## config.mk

```make
export PLATFORM = ihp-sg13g2
export DESIGN_NAME = trng_uart_tx_flat
export DESIGN_NICKNAME = d
export VERILOG_FILES = /design/src/rtl/trng_uart_pkg.sv /design/src/rtl/trng_uart_tx_if.sv /design/src/rtl/trng_byte_fifo.sv /design/src/rtl/trng_uart_tx.sv /design/src/flat_wrapper.sv
export SDC_FILE = /design/constraint.sdc
export NUM_CORES = 1
export LEC_CHECK = 0
export BUFFER_PORTS_ARGS = -buffer_cell sg13g2_buf_2
export CORE_MARGIN = 30
export CORE_UTILIZATION = 53
export DETAILED_ROUTE_END_ITERATION = 10
export PLACE_DENSITY = 0.71
export RECOVER_POWER = 25
export SLEW_MARGIN = 20
export SYNTH_ARGS = -nofsm -noshare
export SYNTH_HDL_FRONTEND = slang
export SYNTH_HIERARCHICAL = 1
export SYNTH_SLANG_ARGS = --single-unit
```

## constraint.sdc

```tcl
create_clock -name clk -period 2.1 [get_ports clk]
set_input_delay 0.315 -clock clk [delete_from_list [all_inputs] [get_ports clk]]
set_output_delay 0.315 -clock clk [all_outputs]
set_load 0.02 [all_outputs]
```

## src/rtl/trng_uart_pkg.sv

```systemverilog
// Shared types and register map for the TRNG byte-stream UART transmitter.
package trng_uart_pkg;

    typedef enum logic [1:0] {
        IDLE  = 2'd0,
        START = 2'd1,
        DATA  = 2'd2,
        STOP  = 2'd3
    } tx_state_t;

    localparam logic [3:0] ADDR_CTRL   = 4'h0;
    localparam logic [3:0] ADDR_DIV_LO = 4'h1;
    localparam logic [3:0] ADDR_DIV_HI = 4'h2;
    localparam logic [3:0] ADDR_STATUS = 4'h3;
    localparam logic [3:0] ADDR_LAST   = 4'h4;

    localparam int unsigned CTRL_EN      = 0;
    localparam int unsigned CTRL_CLR_OVF = 1;
    localparam int unsigned CTRL_FLUSH   = 2;

    localparam int unsigned STAT_FULL  = 3;
    localparam int unsigned STAT_EMPTY = 4;
    localparam int unsigned STAT_BUSY  = 5;
    localparam int unsigned STAT_OVF   = 6;

endpackage

```

## src/rtl/trng_uart_tx_if.sv

```systemverilog
// Byte-stream input, core register bus and PMOD output of the TRNG UART transmitter.
interface trng_uart_tx_if;

    logic [7:0] byte_in;
    logic       byte_valid;
    logic [3:0] address;
    logic       data_write;
    logic [7:0] data_in;
    logic [7:0] data_out;
    logic [7:0] uo_out;

    modport master (
        output byte_in, byte_valid, address, data_write, data_in,
        input  data_out, uo_out
    );

    modport slave (
        input  byte_in, byte_valid, address, data_write, data_in,
        output data_out, uo_out
    );

endinterface

```

## src/rtl/trng_byte_fifo.sv

```systemverilog
// Small synchronous byte FIFO; flush has priority over push and pop.
module trng_byte_fifo #(
    parameter int unsigned DEPTH = 4
) (
    input  logic       clk,
    input  logic       rst,
    input  logic       push,
    input  logic       pop,
    input  logic       flush,
    input  logic [7:0] din,
    output logic [7:0] dout,
    output logic       full,
    output logic       empty,
    output logic [2:0] count
);

    localparam int unsigned PTR_W = $clog2(DEPTH);

    logic [7:0]       mem_q [DEPTH];
    logic [7:0]       mem_d [DEPTH];
    logic [PTR_W-1:0] wr_ptr_q, wr_ptr_d;
    logic [PTR_W-1:0] rd_ptr_q, rd_ptr_d;
    logic [2:0]       count_q, count_d;

    function automatic logic [PTR_W-1:0] next_ptr(input logic [PTR_W-1:0] p);
        return (p == PTR_W'(DEPTH - 1)) ? '0 : p + PTR_W'(1);
    endfunction

    always_comb begin
        mem_d    = mem_q;
        wr_ptr_d = wr_ptr_q;
        rd_ptr_d = rd_ptr_q;
        count_d  = count_q;
        if (flush) begin
            wr_ptr_d = '0;
            rd_ptr_d = '0;
            count_d  = '0;
        end else begin
            if (push) begin
                mem_d[wr_ptr_q] = din;
                wr_ptr_d        = next_ptr(wr_ptr_q);
            end
            if (pop) begin
                rd_ptr_d = next_ptr(rd_ptr_q);
            end
            count_d = count_q + 3'(push) - 3'(pop);
        end
    end

    always_ff @(posedge clk or posedge rst) begin
        if (rst) begin
            wr_ptr_q <= '0;
            rd_ptr_q <= '0;
            count_q  <= '0;
        end else begin
            wr_ptr_q <= wr_ptr_d;
            rd_ptr_q <= rd_ptr_d;
            count_q  <= count_d;
        end
    end

    always_ff @(posedge clk) begin
        mem_q <= mem_d;
    end

    assign dout  = mem_q[rd_ptr_q];
    assign count = count_q;
    assign full  = (count_q == 3'(DEPTH));
    assign empty = (count_q == '0);

endmodule

```

## src/rtl/trng_uart_tx.sv

```systemverilog
// Buffers TRNG bytes and serialises them as 8N1 UART, with a small register window
// for enable, baud divider and status.
module trng_uart_tx
    import trng_uart_pkg::*;
#(
    parameter int unsigned FIFO_DEPTH = 4,
    parameter int unsigned DIV_WIDTH  = 12,
    parameter int unsigned DIV_RESET  = 555
) (
    input  logic          clk,
    input  logic          rst,
    trng_uart_tx_if.slave bus
);

    tx_state_t            state_q, state_d;
    logic [7:0]           shreg_q, shreg_d;
    logic [2:0]           idx_q, idx_d;
    logic [DIV_WIDTH-1:0] cnt_q, cnt_d;
    logic                 tx_q, tx_d;
    logic                 en_q, en_d;
    logic [DIV_WIDTH-1:0] div_q, div_d;
    logic                 ovf_q, ovf_d;
    logic [7:0]           last_q, last_d;

    logic       pop, push_ok, ovf_evt, flush, clr_ovf, wr_ctrl, busy, cnt_zero;
    logic [7:0] fifo_dout;
    logic       fifo_full, fifo_empty;
    logic [2:0] fifo_count;
    logic [7:0] status;

    trng_byte_fifo #(.DEPTH(FIFO_DEPTH)) u_fifo (
        .clk   (clk),
        .rst   (rst),
        .push  (push_ok),
        .pop   (pop),
        .flush (flush),
        .din   (bus.byte_in),
        .dout  (fifo_dout),
        .full  (fifo_full),
        .empty (fifo_empty),
        .count (fifo_count)
    );

    assign wr_ctrl  = bus.data_write && (bus.address == ADDR_CTRL);
    assign flush    = wr_ctrl && bus.data_in[CTRL_FLUSH];
    assign clr_ovf  = wr_ctrl && bus.data_in[CTRL_CLR_OVF];
    // A pop in the same cycle frees a slot, so a push into a full FIFO still lands.
    assign push_ok  = bus.byte_valid && !flush && (!fifo_full || pop);
    assign ovf_evt  = bus.byte_valid && !flush && fifo_full && !pop;
    assign busy     = (state_q != IDLE);
    assign cnt_zero = (cnt_q == '0);

    always_comb begin
        en_d   = en_q;
        div_d  = div_q;
        ovf_d  = ovf_q;
        last_d = last_q;
        if (bus.data_write) begin
            case (bus.address)
                ADDR_CTRL:   en_d = bus.data_in[CTRL_EN];
                ADDR_DIV_LO: div_d[7:0] = bus.data_in;
                ADDR_DIV_HI: div_d[DIV_WIDTH-1:8] = bus.data_in[DIV_WIDTH-9:0];
                default: ;
            endcase
        end
        if (clr_ovf) ovf_d = 1'b0;
        if (ovf_evt) ovf_d = 1'b1;
        if (push_ok) last_d = bus.byte_in;
    end

    always_comb begin
        state_d = state_q;
        shreg_d = shreg_q;
        idx_d   = idx_q;
        cnt_d   = cnt_q;
        tx_d    = tx_q;
        pop     = 1'b0;
        case (state_q)
            IDLE: begin
                if (en_q && !fifo_empty) begin
                    pop     = 1'b1;
                    shreg_d = fifo_dout;
                    cnt_d   = div_q;
                    tx_d    = 1'b0;
                    state_d = START;
                end
            end
            START: begin
                if (cnt_zero) begin
                    tx_d    = shreg_q[0];
                    shreg_d = shreg_q >> 1;
                    idx_d   = '0;
                    cnt_d   = div_q;
                    state_d = DATA;
                end else begin
                    cnt_d = cnt_q - DIV_WIDTH'(1);
                end
            end
            DATA: begin
                if (cnt_zero) begin
                    cnt_d = div_q;
                    if (idx_q == 3'd7) begin
                        tx_d    = 1'b1;
                        state_d = STOP;
                    end else begin
                        tx_d    = shreg_q[0];
                        shreg_d = shreg_q >> 1;
                        idx_d   = idx_q + 3'd1;
                    end
                end else begin
                    cnt_d = cnt_q - DIV_WIDTH'(1);
                end
            end
            STOP: begin
                if (cnt_zero) begin
                    // Chain straight into the next start bit when more data is waiting.
                    if (en_q && !fifo_empty) begin
                        pop     = 1'b1;
                        shreg_d = fifo_dout;
                        cnt_d   = div_q;
                        tx_d    = 1'b0;
                        state_d = START;
                    end else begin
                        tx_d    = 1'b1;
                        state_d = IDLE;
                    end
                end else begin
                    cnt_d = cnt_q - DIV_WIDTH'(1);
                end
            end
            default: begin
                tx_d    = 1'b1;
                state_d = IDLE;
            end
        endcase
    end

    always_ff @(posedge clk or posedge rst) begin
        if (rst) begin
            state_q <= IDLE;
            shreg_q <= '0;
            idx_q   <= '0;
            cnt_q   <= '0;
            tx_q    <= 1'b1;
            en_q    <= 1'b0;
            div_q   <= DIV_WIDTH'(DIV_RESET);
            ovf_q   <= 1'b0;
            last_q  <= '0;
        end else begin
            state_q <= state_d;
            shreg_q <= shreg_d;
            idx_q   <= idx_d;
            cnt_q   <= cnt_d;
            tx_q    <= tx_d;
            en_q    <= en_d;
            div_q   <= div_d;
            ovf_q   <= ovf_d;
            last_q  <= last_d;
        end
    end

    always_comb begin
        status             = '0;
        status[2:0]        = fifo_count;
        status[STAT_FULL]  = fifo_full;
        status[STAT_EMPTY] = fifo_empty;
        status[STAT_BUSY]  = busy;
        status[STAT_OVF]   = ovf_q;
    end

    always_comb begin
        bus.data_out = '0;
        case (bus.address)
            ADDR_CTRL:   bus.data_out[CTRL_EN] = en_q;
            ADDR_DIV_LO: bus.data_out = div_q[7:0];
            ADDR_DIV_HI: bus.data_out = 8'(div_q >> 8);
            ADDR_STATUS: bus.data_out = status;
            ADDR_LAST:   bus.data_out = last_q;
            default: ;
        endcase
    end

    assign bus.uo_out = {6'b0, busy, tx_q};

endmodule

```

## src/flat_wrapper.sv

```systemverilog
// flat-port wrapper written by rule: the top's interface ports become plain ports
module trng_uart_tx_flat import trng_uart_pkg::*;
#(
    parameter int unsigned FIFO_DEPTH = 4,
    parameter int unsigned DIV_WIDTH  = 12,
    parameter int unsigned DIV_RESET  = 555
)
  (clk, rst, bus_byte_in, bus_byte_valid, bus_address, bus_data_write, bus_data_in, bus_data_out, bus_uo_out);
  trng_uart_tx_if bus_i ();
  input  logic clk;
  input  logic rst;
  input wire logic [$bits(bus_i.byte_in)-1:0] bus_byte_in;
  input wire logic [$bits(bus_i.byte_valid)-1:0] bus_byte_valid;
  input wire logic [$bits(bus_i.address)-1:0] bus_address;
  input wire logic [$bits(bus_i.data_write)-1:0] bus_data_write;
  input wire logic [$bits(bus_i.data_in)-1:0] bus_data_in;
  output wire logic [$bits(bus_i.data_out)-1:0] bus_data_out;
  output wire logic [$bits(bus_i.uo_out)-1:0] bus_uo_out;
  assign bus_i.byte_in = bus_byte_in;
  assign bus_i.byte_valid = bus_byte_valid;
  assign bus_i.address = bus_address;
  assign bus_i.data_write = bus_data_write;
  assign bus_i.data_in = bus_data_in;
  assign bus_data_out = bus_i.data_out;
  assign bus_uo_out = bus_i.uo_out;
  trng_uart_tx #(.FIFO_DEPTH(FIFO_DEPTH), .DIV_WIDTH(DIV_WIDTH), .DIV_RESET(DIV_RESET)) u_core (.clk(clk), .rst(rst), .bus(bus_i));
endmodule
```

==> metrics.md, run 1 <==
| Metric | Value |
|---|---|
| Data arrival, critical path | `2080 ps` |
| Yosys cell types | `38` |
| Buf/Inv on CP | `1` |
| Multi-input logic area | `3828 sq um` |
| Via total after detailed routing | `3582` |
| Clk_skew | `5.159 ps` |
| Failing checks | `fanout limit` |
| CP max stage cell | `nor4_1` |
| Inserted Diodes | `0` |
| Core Footprint | `15810 sq um` |
| Top-area cell type share of the netlist area | `49.68%` |
| Worst Setup Path Type | `flip-flop to flip-flop` |
| Global route overflow | `0` |
| Chip width | `187.2 um` |
| #FFs+latches synth | `87` |
| Maximum VDD drop | `9.558 mV` |
| # fillers | `808` |
| Input/output buffers | `33` |
| Max Freq | `537.6 MHz` |
| WP data required | `2320 ps` |
| Root Buffer | `buf_4` |
| Setup violators final | `0` |
| Power Total | `6.244 mW` |
| Maximum Capacitance Violations | `0` |
| Total track usage | `6.215%` |
| Tmin final | `1860 ps` |
| Mapped cell area | `8580 sq um` |
| RSZ-0062 raised after global routing | `false` |
| Commonest cells post-synth | `dfrbpq_1, mux2_1, o21ai_1` |
| Ys flop type | `dfrbpq_1` |
| Initial Utilization | `54.28%` |
| GRT busiest layer | `Metal2` |
| H-Tree Depth | `4` |
| First-pass GRT wire length | `25300 um` |
| Synth top area cells | `dfrbpq_1, mux2_1, o21ai_1` |
| Max-fanout violation count | `1` |
| Vias per Instance | `6.560` |
| Warnings, synthesis | `5` |
| Placer Congestion | `0.5116` |
| Sequential cell area fraction in the yosys report | `49.68%` |
| Final hold viol count | `0` |
| Worst R2R Setup Slack | `240 ps` |
| N_taps | `0` |
| Post-cts sizing count | `0` |
| Tcrit/Tclk final | `88.57%` |
| Post-layout net count | `563` |
| I/O pin count | `40` |
| Post-route ant nets | `0` |
| Metal4 Track Usage GR | `0.04935%` |
| Crit-path max FO | `8` |
| Post-Syn Area per Cell | `19.07 sq um` |
| Metal2 Usage GRT | `15.17%` |
| Post-Route WL | `16030 um` |
| Metal3 Resource Use GR | `10.17%` |
| Rows | `33` |
| Slew at the pin closest to its max-slew limit | `460.9 ps` |
| Mean routed wirelength per cell | `29.36 um` |
| First drt pass iteration count | `4` |
| Layout area overhead | `10.19%` |
| DR iter-0 viols | `159` |
| Clk Latency, worst-skew pair | `340 ps` |
| Critical-path cell list | `nor4_1 -> and3_1 -> a21oi_2 -> nor2_2 -> nand2b_2 -> nor3_2 -> buf_1 -> mux2_1` |
| Vias in the first global route | `3760` |
| Setup slack after layout | `240.0 ps` |
| Placed wire-length estimate | `12340 um` |
| Power per Cell Area | `660.4 nW/um^2` |
| Crit. End Element | `flip-flop` |
| Initial antenna violation count | `0` |
| Die Area | `35060 sq um` |
| CP top delay family | `simple AND/OR/NAND/NOR gates` |
| CTS Buf Count | `17` |
| Fraction of final layout cells sized beyond drive strength 1 | `10.81%` |
| Outcome | `finished, violations left` |
| Post-placement setup slack | `265.4 ps` |
| Syn Inst Count | `450` |
| Worst Hold Class | `input port to flip-flop` |
| Startpoint types | `flip-flop` |
| Leakage | `452.8 nW` |
| Pin count of the biggest net entering global routing | `17` |
| Hold Buf Count CTS | `0` |
| Clock Sink Count | `87` |
| Chip Height | `187.2 um` |
| Postcts setup bufs | `0` |
| Clock tree from TritonCTS | `done` |
| Post-Route Setup TNS | `0 ps` |
| Register area | `4262 sq um` |
| Reg clk slew, reported paths | `40 ps` |
| Largest area contributor in the netlist | `dfrbpq_1` |
| Max_slew headroom | `81.62%` |
| DRC Markers | `0` |
| Slowest stage delay, CP | `300 ps` |
| Slew Limit Fails | `0` |
| Most frequent cell after synthesis | `dfrbpq_1` |
| Max clock buf depth | `2` |
## metal layers
metal	vias to the layer above	wire length (um)
Metal2	1646	8133
Metal1	1819	-
Metal5	-	0
Metal4	0	564
Metal3	117	7331
## worst paths after layout
path / start / end / cells past startpoint
max: u_core/cnt_q[5] / u_core/u_fifo/mem_q[19] / 8
min: bus_data_in[3] / u_core/div_q[3] / 2
max reg2reg: u_core/cnt_q[5] / u_core/u_fifo/mem_q[19] / 8
min reg2reg: u_core/div_q[9] / u_core/div_q[9] / 2
max in group asynchronous: rst / u_core/cnt_q[9] / 4
min in group asynchronous: rst / u_core/last_q[2] / 2
## sequential cells by signal, indices dropped and copies added, names as in the netlist
| name | cells |
|---|---|
| u_core/u_fifo/mem_q | 32 |
| u_core/cnt_q | 12 |
| u_core/div_q | 12 |
| u_core/last_q | 8 |
| u_core/shreg_q | 8 |
| u_core/idx_q | 3 |
| u_core/u_fifo/count | 3 |
| u_core/state_q | 2 |
| u_core/u_fifo/rd_ptr_q | 2 |
| u_core/u_fifo/wr_ptr_q | 2 |
| u_core/en_q | 1 |
| u_core/ovf_q | 1 |
| u_core/tx_q | 1 |
## report_power, final
part	switching [mW]	internal, mW
Combinational	0.724	0.923
Clock	0.435	0.587
Sequential	0.403	3.17
Total	1.56	4.68
## cell families after synthesis
group / after synthesis / synth area share [%]
compound gates: 94 / 11.01
mux: 78 / 18.36
simple gates: 125 / 13.39
flops: 87 / 49.68
other cells: 2 / 0.1692
xor+xnor: 11 / 1.861
buf+inv: 53 / 5.541
## metrics by stage
step                hold slack [ps]  instances  utilization [%]  instance area [sq um]
floorplan                     262.5        486                -                   8842
global placement              276.9        520            57.06                   9019
detailed placement            284.5        520            57.06                   9019
CTS                           111.2        546            59.85                   9460
global route                  108.7        546            59.81                   9455
finish                        131.9        546            59.81                   9455
## layout make-up
type / instances / share of cell area (%)
clock buffer: 17 / 4.145
clock inverter: 9 / 0.5181
inverter: 22 / 1.286
sequential: 87 / 45.08
multi-input combinational: 308 / 40.49
timing repair buffer: 65 / 5.565
tie: 38 / 2.917
## layout by cell type, fill, tap and decap left out, drive strengths merged, types with 11 or more instances in the layout
cell     n
inv     31
a22oi   17
tiehi   32
nor2    30
nor2b   11
o21ai   47
nand2   27
dfrbpq  87
a21oi   18
nor3    16
buf     82
mux2    70
(Power assumes the default switching activity.)
==> run 2: changes to the inputs <==
Settings changed: CORE_UTILIZATION 53 to 45, PLACE_DENSITY 0.71 to 0.61.
==> metrics.md, run 2 (synthesis gave the netlist of run 1 again) <==
| Metric | Value |
|---|---|
| Reg clk slew, reported paths | `40 ps` |
| Crit-path max FO | `8` |
| Tcrit/Tclk final | `85.48%` |
| Initial Utilization | `45.77%` |
| Worst Setup Path Type | `flip-flop to flip-flop` |
| Worst Hold Endpoint | `u_core/div_q[5]` |
| Input/output buffers | `33` |
| Postcts setup bufs | `0` |
| Cells after DPL | `522` |
| Worst reg2reg path depth | `8` |
| Clk Latency, worst-skew pair | `340 ps` |
| Post-route ant nets | `0` |
| Post-Route Setup TNS | `0 ps` |
| Initial antenna violation count | `0` |
| Hold Path Depth | `2` |
| Fraction of final layout cells sized beyond drive strength 1 | `11.31%` |
| WP data required | `2320 ps` |
| DR iter-0 viols | `160` |
| Inserted Diodes | `0` |
| DRC Markers | `0` |
| Placed wire-length estimate | `12300 um` |
| Chip width | `198.1 um` |
| Setup violators final | `0` |
| Root Buffer | `buf_4` |
| Crit. End Element | `flip-flop` |
| Clk_skew | `9.794 ps` |
| Pin count of the biggest net entering global routing | `17` |
| Post-Route WL | `15880 um` |
| Post-cts sizing count | `0` |
| Layout Utilization | `50.54%` |
| Worst R2R Start | `u_core/cnt_q[0]` |
| Startpoint types | `flip-flop` |
| Maximum VDD drop | `4.839 mV` |
| Core Footprint | `18750 sq um` |
| Power share of the clock group | `16.4%` |
| Post-layout net count | `565` |
| CTS Buf Count | `17` |
| Data arrival, critical path | `2020 ps` |
| Chip Height | `198.1 um` |
| Final hold viol count | `0` |
| Sw Share | `24.89%` |
| Int Power | `4.688 mW` |
| Seq pwr share | `56.9%` |
| Commonest non-fill, non-tap cell in the layout | `dfrbpq_1` |
| Most frequent cells in the layout | `dfrbpq_1, mux2_1, o21ai_1, buf_1, buf_2` |
| Worst min-delay path startpoint | `bus_data_in[5]` |
| Metal3 wire length | `7445 um` |
| Placer Congestion | `0.5296` |
| First drt pass iteration count | `4` |
| Worst Hold Class | `input port to flip-flop` |
| Vias in the first global route | `3685` |
| Die Area | `39240 sq um` |
| Outcome | `finished, violations left` |
| Layout Cells excl Fill | `548` |
| Rows | `36` |
| Slew Limit Fails | `0` |
| Max Freq | `557.1 MHz` |
| Via total after detailed routing | `3488` |
| Layout area overhead | `10.43%` |
| Max-fanout violation count | `1` |
| Largest register FFs | `32` |
| Regs by FF count | `u_core/u_fifo/mem_q (32), u_core/cnt_q (12), u_core/div_q (12)` |
| H-Tree Depth | `4` |
| DRT Metal2 WL | `7955 um` |
| Hold Buf Count CTS | `0` |
| NetSw | `1.553 mW` |
| Max_slew headroom | `86.75%` |
| Vias per Instance | `6.365` |
| Routed wl Metal4 | `477 um` |
| Leakage | `629.3 nW` |
| Global route overflow | `0` |
| Slew at the pin closest to its max-slew limit | `332.2 ps` |
| Tmin final | `1795 ps` |
| Clock Sink Count | `87` |
| First-pass GRT wire length | `24670 um` |
| RSZ-0062 raised after global routing | `false` |
| Maximum Capacitance Violations | `0` |
| Worst R2R Setup Slack | `300 ps` |
| Power per Cell Area | `658.8 nW/um^2` |
| Total track usage | `5.602%` |
| N_taps | `0` |
| Logic pwr share | `26.7%` |
| R2r endpoint | `u_core/u_fifo/count[1]` |
| Max clock buf depth | `2` |
| Failing checks | `fanout limit` |
| I/O pin count | `40` |
| Mean routed wirelength per cell | `28.97 um` |
| Clock tree from TritonCTS | `done` |
| Most flops, register | `u_core/u_fifo/mem_q` |
==> run 2: worst max path at each step <==
| stage | startpoint | depth (start not counted) | endpoint | slack, ps |
|---|---|---|---|---|
| finish | u_core/cnt_q[0] | 8 | u_core/u_fifo/count[1] | 300 |
| global route | u_core/u_fifo/count[0] | 9 | u_core/u_fifo/count[1] | 180 |
| CTS | u_core/cnt_q[0] | 8 | u_core/u_fifo/count[1] | 320 |
| detailed placement | bus_address[2] | 9 | u_core/u_fifo/count[1] | 290 |
| global placement | u_core/cnt_q[0] | 8 | u_core/u_fifo/count[1] | 370 |
| floorplan | u_core/cnt_q[0] | 10 | u_core/u_fifo/mem_q[0] | 430 |
==> run 2: final cells by class <==
type                            count  area [sq um]
Tie cell                           38         275.8
Timing Repair Buffer               67         546.1
Sequential cell                    87          4262
Clock inverter                      9         48.99
Inverter                           22         121.6
Clock buffer                       17         391.9
Fill cell                        1059          9272
Multi-Input combinational cell    308          3828
==> run 2: per-layer routing <==
layer	GRT usage (%)	share of wire (%)
Metal2	13.10	50
Metal3	9.572	47
Metal4	0.06776	3.0
Metal5	0	0
==> run 2: worst max-delay path: stages (launching register included) <==
cell and delay (ps):
dfrbpq_1 240, nor4_2 300, and3_1 210, a21oi_2 90, nor2_2 80, buf_1 170, buf_1 240, mux2_1 210
mux2_1 130
==> run 2: per-stage QoR <==
| step | area, sq um | setup slack [ps] | hold WS [ps] | power [mW] |
|---|---|---|---|---|
| after floorplan | 8842 | 432.5 | 262.5 | 4.825 |
| after global placement | 9039 | 367.9 | 276.9 | 5.222 |
| final | 9475 | 304.9 | 125.4 | 6.242 |
| after detailed placement | 9039 | 294.6 | 285.5 | 5.244 |
| after CTS | 9480 | 322.6 | 105.9 | 6.286 |
| after global routing | 9475 | 179.0 | 92.13 | 6.566 |
==> run 2: power groups by stage <==
stage / Combinational (mW) / Clock (mW) / Sequential, mW
3_3_place_gp: 1.65 / 0 / 3.57
2_1_floorplan: 1.41 / 0 / 3.42
3_5_place_dp: 1.66 / 0 / 3.58
6_report: 1.67 / 1.02 / 3.55
4_1_cts: 1.68 / 1.05 / 3.56
5_1_grt: 1.83 / 1.11 / 3.62
